<file path="src/rtl/mem_port_arbiter_pkg.sv">
`default_nettype none
// ============================================================================
// Package     : mem_arb_pkg
// Description : Shared types and defaults for the unified instruction/data
//               memory port arbiter.
// Contents    : resp_owner_e  - which port owns the read response in flight
//               C_*_DEF       - default address/data widths
//               streak_width  - counter width able to hold 0..max
// Revision    : 1.0 - initial release
// ============================================================================
package mem_arb_pkg;

    localparam int C_ADDR_W_DEF = 7;
    localparam int C_DATA_W_DEF = 32;

    typedef enum logic [1:0] {
        OWN_NONE = 2'd0,
        OWN_IF   = 2'd1,
        OWN_D    = 2'd2
    } resp_owner_e;

    // A zero-width counter is illegal, so a max of 0 still gets one bit.
    function automatic int streak_width(input int max);
        return (max < 1) ? 1 : $clog2(max + 1);
    endfunction

endpackage
`default_nettype wire

</file>
<file path="src/rtl/mem_port_arbiter_streak_counter.sv">
`default_nettype none
// ============================================================================
// Module      : arb_streak_counter
// Description : Saturating counter of consecutive data-port wins while the
//               fetch port is waiting.
// Ports       : clk    - clock
//               rst    - asynchronous active-high reset
//               inc_i  - count one more data win (saturates at MAX)
//               clr_i  - clear the streak (has priority over inc_i)
//               sat_o  - streak has reached MAX
// Revision    : 1.0 - initial release
// ============================================================================
module arb_streak_counter
    import mem_arb_pkg::*;
#(
    parameter int MAX = 4
) (
    input  logic clk,
    input  logic rst,
    input  logic inc_i,
    input  logic clr_i,
    output logic sat_o
);

    localparam int            CW    = streak_width(MAX);
    localparam logic [CW-1:0] C_MAX = CW'(MAX);

    logic [CW-1:0] cnt_q;
    logic [CW-1:0] cnt_d;

    assign sat_o = (cnt_q == C_MAX);

    always_comb begin
        cnt_d = cnt_q;
        if (clr_i) begin
            cnt_d = '0;
        end else if (inc_i && !sat_o) begin
            cnt_d = cnt_q + 1'b1;
        end
    end

    always_ff @(posedge clk or posedge rst) begin
        if (rst) begin
            cnt_q <= '0;
        end else begin
            cnt_q <= cnt_d;
        end
    end

endmodule
`default_nettype wire

</file>
<file path="src/rtl/mem_port_arbiter.sv">
`default_nettype none
// ============================================================================
// Module      : mem_port_arbiter
// Description : Shares one single-port synchronous RAM (registered address,
//               1-cycle read latency) between the instruction-fetch port (IF)
//               and the CPU data port (D). D has priority, but after
//               MAX_STREAK consecutive D wins against a waiting fetch the
//               fetch is served once. MAX_STREAK = 0 gives strict D priority.
// Ports       : clk, rst                   - clock, async active-high reset
//               if_req/if_addr/if_gnt      - fetch request and grant
//               if_rvalid/if_rdata         - fetch read response
//               d_req/d_we/d_addr/d_wdata  - data request
//               d_gnt                      - data grant
//               d_rvalid/d_rdata           - data read response
//               mem_addr/mem_wren/mem_data - RAM command
//               mem_q                      - RAM read data (cycle after addr)
//               if_stall                   - fetch waiting this cycle
// Revision    : 1.0 - initial release
// ============================================================================
module mem_port_arbiter
    import mem_arb_pkg::*;
#(
    parameter int ADDR_W     = C_ADDR_W_DEF,
    parameter int DATA_W     = C_DATA_W_DEF,
    parameter int MAX_STREAK = 4
) (
    input  logic              clk,
    input  logic              rst,
    input  logic              if_req,
    input  logic [ADDR_W-1:0] if_addr,
    output logic              if_gnt,
    output logic              if_rvalid,
    output logic [DATA_W-1:0] if_rdata,
    input  logic              d_req,
    input  logic              d_we,
    input  logic [ADDR_W-1:0] d_addr,
    input  logic [DATA_W-1:0] d_wdata,
    output logic              d_gnt,
    output logic              d_rvalid,
    output logic [DATA_W-1:0] d_rdata,
    output logic [ADDR_W-1:0] mem_addr,
    output logic              mem_wren,
    output logic [DATA_W-1:0] mem_data,
    input  logic [DATA_W-1:0] mem_q,
    output logic              if_stall
);

    localparam bit C_FAIR_EN = (MAX_STREAK != 0);

    logic        streak_sat;
    logic        fair;
    resp_owner_e owner_q;
    resp_owner_e owner_d;
    logic [DATA_W-1:0] if_hold_q;
    logic [DATA_W-1:0] d_hold_q;

    // ---------------------------------------------------------------- grant
    assign fair     = C_FAIR_EN && streak_sat;
    assign d_gnt    = d_req & ~(if_req & fair);
    assign if_gnt   = if_req & ~d_gnt;
    assign if_stall = if_req & ~if_gnt;

    // ------------------------------------------------------------ RAM mux
    // Write data is passed straight through; it only matters when D writes.
    assign mem_addr = d_gnt ? d_addr : if_addr;
    assign mem_wren = d_gnt & d_we;
    assign mem_data = d_wdata;

    // ------------------------------------------------------------- streak
    // Only D wins against a waiting fetch build the streak; a fetch grant or
    // an idle fetch port ends it.
    arb_streak_counter #(
        .MAX   (MAX_STREAK)
    ) u_streak (
        .clk   (clk),
        .rst   (rst),
        .inc_i (d_gnt & if_req),
        .clr_i (if_gnt | ~if_req),
        .sat_o (streak_sat)
    );

    // --------------------------------------------------- response owner
    // Writes complete at grant, so only reads claim the next-cycle response.
    always_comb begin
        owner_d = OWN_NONE;
        if (if_gnt) begin
            owner_d = OWN_IF;
        end else if (d_gnt && !d_we) begin
            owner_d = OWN_D;
        end
    end

    always_ff @(posedge clk or posedge rst) begin
        if (rst) begin
            owner_q   <= OWN_NONE;
            if_hold_q <= '0;
            d_hold_q  <= '0;
        end else begin
            owner_q <= owner_d;
            if (owner_q == OWN_IF) begin
                if_hold_q <= mem_q;
            end
            if (owner_q == OWN_D) begin
                d_hold_q <= mem_q;
            end
        end
    end

    // Each port shows live RAM data on its response cycle and otherwise
    // keeps presenting the last word it was given.
    assign if_rvalid = (owner_q == OWN_IF);
    assign d_rvalid  = (owner_q == OWN_D);
    assign if_rdata  = if_rvalid ? mem_q : if_hold_q;
    assign d_rdata   = d_rvalid  ? mem_q : d_hold_q;

endmodule
`default_nettype wire

</file>
<file path="config.mk">
export PLATFORM = asap7
export DESIGN_NAME = mem_port_arbiter
export DESIGN_NICKNAME = d
export VERILOG_FILES = /design/src/rtl/mem_port_arbiter_pkg.sv /design/src/rtl/mem_port_arbiter_streak_counter.sv /design/src/rtl/mem_port_arbiter.sv
export SDC_FILE = /design/constraint.sdc
export NUM_CORES = 1
export LEC_CHECK = 0
export BUFFER_PORTS_ARGS = -buffer_cell BUFx2_ASAP7_75t_R
export CAP_MARGIN = 20
export CORE_MARGIN = 0.5
export CORE_UTILIZATION = 40
export CORNER = BC
export CTS_BUF_LIST = BUFx4_ASAP7_75t_R BUFx8_ASAP7_75t_R
export DETAILED_ROUTE_END_ITERATION = 8
export MAX_ROUTING_LAYER = M5
export PLACE_DENSITY = 0.68
export SETUP_SLACK_MARGIN = 2.0
export SYNTH_ARGS = -nofsm -noshare
export SYNTH_HDL_FRONTEND = slang
export SYNTH_SLANG_ARGS = --single-unit
</file>
<file path="constraint.sdc">
# times in ps, capacitances in fF
create_clock -name clk -period 290 [get_ports clk]
set_input_delay 58 -clock clk [delete_from_list [all_inputs] [get_ports clk]]
set_output_delay 58 -clock clk [all_outputs]
set_load 2 [all_outputs]
</file>
==> out/results.ini, run 1 <==
[run_status]
status = finished, final reports clean

[critical_path]
end_kind = output pin
crit_family = flip-flops
crit_fanout = 38
crit_arrival_ps = 228
required_ps = 232
slowest_stage = DFFASRHQNx1
cp_cell_sequence = NOR2x2 -> BUFx3 -> NOR2x1 -> AO21x1 -> BUFx2
start_kind = flip-flop
slowest_delay_ps = 54
crit_buf_inv = 2
crit_type = flip-flop to output pin

[floorplanning]
start_util_pct = 41.4
fp.dieW_um = 11.6
die_h_um = 11.6
rows = 38
die_area_um2 = 133
io-pin-count = 192
core_region_area_um2 = 107

[place]
place_area_um2 = 56.1
post-place-cells = 510
portBuffers = 127
hpwl_um = 634
place_congestion = 0.637
post-place-ws_ps = 35.0

[routing]
firstDrtPassIters = 2
routedWlPerCell_um = 1.57
drtIter0Drc = 90
antenna_left = 0
drc = 0
via_per_inst = 5.87
wl_um = 837
m3_length_um = 370
vias = 3124
wl_m4_um = 100
wl_m2_um = 302

[final_layout]
postLayoutCoreUtil_pct = 54.2
mostFrequentLayoutCells = BUFx2, DFFASRHQNx1, TIEHIx1
final_nets = 534
stdcell_count = 532
drive_gt1_share_pct = 39.5
final_area_um2 = 58.2
final_common_cell = BUFx2
diodes = 0
area_delta_synth_final_pct = 30.8

[clock_network]
path_clk_slew_ps = 15
cts_made_buffers = 9
clock-sinks = 69
cts_tree = done
clk_latency_ps = 46
root_buffer = BUFx4
ctsHtreeMaxLevel = 3
cts_hold_buf = 0
cts_max_path_buffers = 2

[timing]
worstMarginPinSlew_ps = 123
post-route-period-util_pct = 98.5
fin_skew_ps = 2.25
finalHoldViolCount = 0
worst_slack_ps = 4.30
rsz0062_at_grt = no
slew_viol_final = 0
setup_violations = 0
fin_hold_ws_ps = 18.2
maxSlewHeadroom_pct = 61.6
fmax_mhz = 3500
setup_tns_ps = 0
period_needed_ps = 286

[global_route]
grt.total_usage_pct = 10.4
grt_max_degree = 39
grt-ovfl-total = 0
grt_pass1_wl_mm = 1.39
m2_usage_pct = 16.9
top_usage_layer = M2
grt_use_m3_pct = 14.1
grt_pass1_vias = 3056
gr-usage-m4_pct = 4.91

[yosys]
synth_largest_area_cell = DFFASRHQNx1
synth_comb_area_leader = simple AND/OR/NAND/NOR gates
synth-compound-area-share_pct = 14.4
netlist_top_cells_area = DFFASRHQNx1, NOR2x1, AO21x1
synth-seq-cells = 69
synth_adder_area_share_pct = 0
yosysTopAreaCellShare_pct = 58.7
synth_area_um2 = 44.5
seq_area_frac_synth_pct = 58.7
ys_warn_count = 1
synthSimpleGateAreaFrac_pct = 17.4
synth_cell_types = 20
syn_inst = 279
synth-xor-area-share_pct = 0.720
syn_area_per_cell_um2 = 0.160

[power_and_ir_drop]
total_power_mw = 0.869
leakage_nw = 25.5
max-vdd-ir-drop_v = 0.00400
p_per_area_nw_per_um2 = 14900

[min_path]
hold_class = input port to flip-flop

[flow_run]
drv_cap = 0

-- metal layers --
| layer | share of wire [%] | vias up |
|---|---|---|
| M5 | 7.5 | 0 |
| M6 | 0 | 0 |
| M4 | 12 | 123 |
| M7 | 0 | - |
| M1 | - | 1141 |
| M2 | 36 | 1665 |
| M3 | 44 | 195 |
-- power by group --
part	internal (mW)	switching, mW	total (mW)
Combinational	0.127	0.132	0.260
Clock	0.112	0.123	0.235
Sequential	0.350	0.0242	0.374
-- logic make-up (layout without fill, tap and decap cells) --
group / Yosys count / after routing
AO/OA/AOI/OAI: 72 / 72
other: 1 / 69
buffers and inverters: 51 / 160
AND/OR/NAND/NOR: 84 / 84
XOR/XNOR: 2 / 2
flip-flops: 69 / 69
-- repair_timing --
item	CTS	global route
setup buffers	0	6
gates resized for setup	0	2
endpoints found under the setup margin	0	28
-- worst register-to-register path: cells and delay by family, from the launching register on --
kind	cells	stage delay [ps]
buf+inv	1	28
compound gates	1	18
flops	1	53
simple gates	2	60
-- Yosys cell counts --
cell          n
DFFASRHQNx1  69
NOR2x1       65
AO21x1       64
BUFx2        43
AND2x4        6
AO21x2        6
AND2x2        5
INVx1         4
AND3x1        3
OR3x1         3
BUFx3         2
BUFx12f       1
INVx4         1
NAND2x1       1
NAND2x2       1
OA21x2        1
OAI21x1       1
TIEHIx1       1
XNOR2x2       1
XOR2x2        1
-- state kept, by name (all words and copies together), names as in the netlist --
register / count
d_hold_q: 32
u_streak.cnt_q: 3
if_hold_q: 32
owner_q: 2
-- path summary, 6_finish.rpt --
path	from	to	slack, ps	cells after the start
max in group asynchronous	rst	owner_q[1]	185	3
min	d_we	owner_q[1]	18	2
max reg2reg	owner_q[1]	d_hold_q[16]	117	4
min in group asynchronous	rst	d_hold_q[9]	35	2
max	owner_q[1]	d_rdata[16]	4	5
min reg2reg	u_streak.cnt_q[0]	u_streak.cnt_q[0]	48	1
-- cell type report --
class,instances,area (um^2)
Fill cell,572,49.2
Sequential cell,69,26.2
Multi-Input combinational cell,158,14.6
Timing Repair Buffer,139,10.4
Tie cell,69,3.02
Tap cell,76,2.22
Clock buffer,12,1.30
Inverter,5,0.292
Clock inverter,4,0.277
(Power assumes the default switching activity.)
==> run 2: changes to the inputs <==
- CORE_UTILIZATION: 40 -> 41
- PLACE_DENSITY: 0.68 -> 0.7
==> run 2 against run 1 <==
Cell area up 0.33%. Via count up 0.19%. Hold slack worse by 0.13 ps. Final cell count up 0.19%. Critical path type unchanged. Critical endpoint is now d_rdata[14].
==> out/results.ini, run 2 (same netlist as run 1, synthesis figures left out) <==
[floorplanning]
start_util_pct = 41.9  ; +0.43 points
rows = 38  ; unchanged
fp.dieW_um = 11.4  ; -1.1%
die_area_um2 = 130  ; -2.2%
core_region_area_um2 = 106  ; -1.0%
io-pin-count = 192  ; unchanged
die_h_um = 11.4  ; -1.1%

[routing]
antenna_left = 0  ; unchanged
firstDrtPassIters = 3  ; +1
drc = 0  ; unchanged
drtIter0Drc = 90  ; unchanged
routedWlPerCell_um = 1.61  ; +2.2%
via_per_inst = 5.87  ; about the same
wl_um = 857  ; +2.4%
vias = 3130  ; +0.19%

[min_path]
hold_class = input port to flip-flop
whs_path_depth = 2  ; unchanged
whs_endpoint = owner_q[1]
min-delay-start = d_we

[timing]
worstMarginPinSlew_ps = 153  ; +29.9 ps
setup_violations = 0  ; unchanged
fin_hold_ws_ps = 18.1  ; -0.131 ps
slew_viol_final = 0  ; unchanged
finalHoldViolCount = 0  ; unchanged
period_needed_ps = 275  ; -10.7 ps
fmax_mhz = 3640  ; +3.9%
rsz0062_at_grt = no
fin_skew_ps = 2.73  ; +0.481 ps
maxSlewHeadroom_pct = 52.2  ; -9.4 points
post-route-period-util_pct = 94.8  ; -3.7 points
setup_tns_ps = 0  ; unchanged

[final_layout]
fillers = 609  ; +6.5%
mostFrequentLayoutCells = BUFx2, DFFASRHQNx1, TIEHIx1
final_common_cell = BUFx2
area_delta_synth_final_pct = 31.2
postLayoutCoreUtil_pct = 54.9  ; +0.74 points
stdcell_count = 533  ; +0.19%
final_nets = 535  ; +0.19%
diodes = 0  ; unchanged
final_area_um2 = 58.4  ; +0.33%
reg.largest.list = d_hold_q x32, if_hold_q x32, u_streak.cnt_q x3
drive_gt1_share_pct = 39.4  ; -0.086 points

[clock_network]
cts_hold_buf = 0  ; unchanged
clk_latency_ps = 46  ; about the same
root_buffer = BUFx4
cts_max_path_buffers = 2  ; unchanged
cts_made_buffers = 9  ; unchanged
ctsHtreeMaxLevel = 3  ; unchanged
cts_tree = done
clock-sinks = 69  ; unchanged
path_clk_slew_ps = 16  ; about the same

[critical_path]
worst_r2r_path_depth = 5  ; +1
crit_type = flip-flop to output pin
start_kind = flip-flop
ff2ff_setup_slack_ps = 127  ; +10 ps
r2r_end = d_hold_q[14]
crit_arrival_ps = 217  ; -11 ps
end_kind = output pin
crit_fanout = 34  ; -11%
startpoint = owner_q[0]
required_ps = 232  ; about the same
timing.rr.start = owner_q[0]

[place]
portBuffers = 127  ; unchanged
post-place-cells = 511  ; +0.20%
hpwl_um = 630  ; -0.65%
place_area_um2 = 56.3  ; +0.36%
place_congestion = 0.597  ; -6.3%

[power_and_ir_drop]
p_per_area_nw_per_um2 = 14900  ; about the same
max-vdd-ir-drop_v = 0.00539  ; +35%
leakage_nw = 25.7  ; +0.97%

[global_route]
grt.total_usage_pct = 10.6  ; +0.23 points
grt_pass1_vias = 2955  ; -3.3%
grt_pass1_wl_mm = 1.39  ; +0.29%
grt_max_degree = 43  ; +10%
grt-ovfl-total = 0  ; unchanged

[run_status]
status = finished, final reports clean

[flow_run]
drv_cap = 0  ; unchanged

## run 2: cell types whose count changed in the layout (fill, tap and decap cells not counted)
cell / change
INVx3: -2
BUFx6f: +2
BUFx3: -1
INVx4: +1
INVx1: +1
## run 2: per-stage QoR
stage / power, mW / worst slack, ps
after global routing: 0.899 / 10.7
after detailed placement: 0.641 / 35.4
after CTS: 0.874 / 3.91
final: 0.871 / 15.0
after floorplan: 0.560 / 68.9
after global placement: 0.638 / 37.3
## run 2: layer usage
metal  vias to the layer above  global-route usage [%]  routed length [um]
M4                         129                    5.00                 110
M1                        1143                       -                   -
M2                        1640                    17.8                 312
M7                           -                       -                   0
M6                           0                       -                   0
M3                         218                    14.1                 376
M5                           0                    4.17                  58
## run 2: cell type report
type                            count  area [um^2]  share of cell area, %
Clock inverter                      4        0.277                  0.474
Multi-Input combinational cell    158         14.6                   25.0
Inverter                            5        0.277                  0.474
Tap cell                           76         2.22                   3.79
Tie cell                           69         3.02                   5.16
Sequential cell                    69         26.2                   44.8
Timing Repair Buffer              140         10.6                   18.1
Clock buffer                       12         1.30                   2.22
## run 2: critical path, stage by stage, from the launching register on
cell         delay (ps)
DFFASRHQNx1          40
INVx1                15
NOR2x2               10
BUFx3                35
NOR2x1               15
AO21x1               21
BUFx2                17
## run 2: how the worst max path moves through the flow
stage	slack, ps	depth (start not counted)	endpoint
detailed placement	35	8	mem_addr[4]
floorplan	69	7	mem_addr[0]
global route	11	7	mem_addr[3]
CTS	4	7	mem_addr[2]
finish	15	6	d_rdata[14]
global placement	37	8	mem_addr[3]
## run 2: repair_timing
action / CTS / global route
endpoints found under the setup margin: 0 / 31
resized for setup: 0 / 1
setup buffers: 0 / 6
## run 2: where the power goes
part,internal [mW],leakage [nW],switching (mW)
clock,0.111,1.17,0.125
sequential,0.350,7.84,0.0239
combinational,0.128,16.7,0.133
==> run 3: changes to the inputs <==
- REMOVE_ABC_BUFFERS: not set -> 1
==> run 3 against run 2 <==
Sequential power barely moved. Worst setup slack improved by 0.16 ps. Register-to-register slack got worse by 2 ps. First-iteration DRC count fell by 31%. Die area did not move. Global-route usage rose by 1.2 points.
==> out/results.ini, run 3 (same netlist as run 1, synthesis figures left out) <==
[final_layout]
postLayoutCoreUtil_pct = 55.1  ; +0.14 points
fillers = 570  ; -6.4%
area_delta_synth_final_pct = 31.5
final_nets = 534  ; -0.19%
mostFrequentLayoutCells = BUFx2, DFFASRHQNx1, TIEHIx1
reg.largest.list = d_hold_q x32, if_hold_q x32, u_streak.cnt_q x3
drive_gt1_share_pct = 39.3  ; -0.13 points
final_common_cell = BUFx2
diodes = 0  ; unchanged

[place]
portBuffers = 127  ; unchanged
place_congestion = 0.647  ; +8.4%
hpwl_um = 730  ; +16%

[timing]
fin_hold_ws_ps = 18.8  ; +0.690 ps
post-route-period-util_pct = 94.8  ; about the same
maxSlewHeadroom_pct = 58.0  ; +5.8 points
fin_skew_ps = 2.25  ; -0.483 ps
worstMarginPinSlew_ps = 134  ; -18.5 ps
period_needed_ps = 275  ; -0.162 ps
setup_violations = 0  ; unchanged
fmax_mhz = 3640  ; about the same
slew_viol_final = 0  ; unchanged
finalHoldViolCount = 0  ; unchanged
setup_tns_ps = 0  ; unchanged
rsz0062_at_grt = no

[critical_path]
slowest_delay_ps = 54  ; +14 ps
required_ps = 232  ; about the same
crit_arrival_ps = 217  ; about the same
slowest_stage = DFFASRHQNx1
end_kind = output pin
crit_type = flip-flop to output pin
start_kind = flip-flop
cp_cell_sequence = NOR2x2 -> BUFx6f -> NOR2x1 -> AO21x1 -> BUFx2
crit_fanout = 24  ; -29%

[floorplanning]
rows = 38  ; unchanged
die_area_um2 = 130  ; unchanged
die_h_um = 11.4  ; unchanged
core_region_area_um2 = 106  ; unchanged
fp.dieW_um = 11.4  ; unchanged
start_util_pct = 41.9  ; unchanged
io-pin-count = 192  ; unchanged

[clock_network]
root_buffer = BUFx4
cts_max_path_buffers = 2  ; unchanged
cts_tree = done
path_clk_slew_ps = 15  ; about the same
clk_latency_ps = 45  ; about the same
clock-sinks = 69  ; unchanged
ctsHtreeMaxLevel = 3  ; unchanged
cts_made_buffers = 9  ; unchanged

[power_and_ir_drop]
p_per_area_nw_per_um2 = 15100  ; +1.1%
max-vdd-ir-drop_v = 0.00515  ; -4.5%
leakage_nw = 25.8  ; +0.25%

[min_path]
hold_class = input port to flip-flop

[global_route]
grt_max_degree = 38  ; -12%
m2_usage_pct = 20.9  ; +3.1 points
grt_pass1_wl_mm = 1.54  ; +11%
gr-usage-m4_pct = 7.59  ; +2.6 points
grt.total_usage_pct = 11.9  ; +1.2 points
grt_pass1_vias = 3158  ; +6.9%
grt_use_m3_pct = 13.4  ; -0.62 points
top_usage_layer = M2
grt-ovfl-total = 0  ; unchanged

[routing]
wl_um = 965  ; +13%
routedWlPerCell_um = 1.81  ; +13%
drc = 0  ; unchanged
antenna_left = 0  ; unchanged
firstDrtPassIters = 2  ; -1
drtIter0Drc = 62  ; -31%
via_per_inst = 5.97  ; +1.7%
vias = 3176  ; +1.5%

[flow_run]
drv_cap = 0  ; unchanged

[run_status]
status = finished, final reports clean

==> run 3: final timing paths <==
check | startpoint | endpoint | slack [ps] | cells past startpoint
worst max register to register | owner_q[1] | d_hold_q[13] | 125 | 4
min in group asynchronous | rst | d_hold_q[7] | 33 | 2
worst min register to register | d_hold_q[23] | d_hold_q[23] | 49 | 2
max in group asynchronous | rst | d_hold_q[16] | 169 | 3
worst min-delay path | d_we | owner_q[1] | 19 | 2
worst max-delay path | owner_q[1] | d_rdata[13] | 15 | 5
==> run 3: through the flow <==
step,area [um^2],std cells,power [mW],setup WS [ps]
finish,58.6,532,0.883,15.1
global route,58.6,532,0.912,5.48
CTS,58.2,528,0.886,3.54
global placement,56.5,512,0.639,37.6
detailed placement,56.5,512,0.642,35.5
floorplan,43.9,301,0.544,-15.4
==> run 3: repair_timing <==
item,CTS,global route
setup endpoints to repair,0,25
gates resized for setup,0,1
hold endpoints to repair,0,0
hold buffers,0,0
setup buffers,0,4
==> run 3: layout make-up <==
| type | instances | area, um^2 | area share, % |
|---|---|---|---|
| tap | 76 | 2.22 | 3.78 |
| inverter | 5 | 0.277 | 0.473 |
| clock inverter | 4 | 0.248 | 0.423 |
| multi-input combinational | 158 | 14.6 | 25.0 |
| clock buffer | 12 | 1.44 | 2.46 |
| timing repair buffer | 139 | 10.6 | 18.1 |
| sequential | 69 | 26.2 | 44.6 |
| tie | 69 | 3.02 | 5.15 |
==> run 3: report_power, final <==
part	internal [mW]	total (mW)	leakage (nW)	switching, mW
logic	0.129	0.262	16.7	0.133
clock network	0.125	0.247	1.29	0.122
registers	0.350	0.374	7.84	0.0240
==> run 3: worst max-delay path, delay by kind of cell, from the launching register on <==
kind	cells	cell delay, ps
AO/OA/AOI/OAI	1	20
buffers and inverters	2	46
flip-flops	1	54
AND/OR/NAND/NOR	2	45
==> run 3: routing by layer <==
layer	vias to the layer above	wire [um]
M1	1141	-
M2	1669	359
M3	233	370
M4	133	163
M5	0	71
M6	0	0
M7	-	0
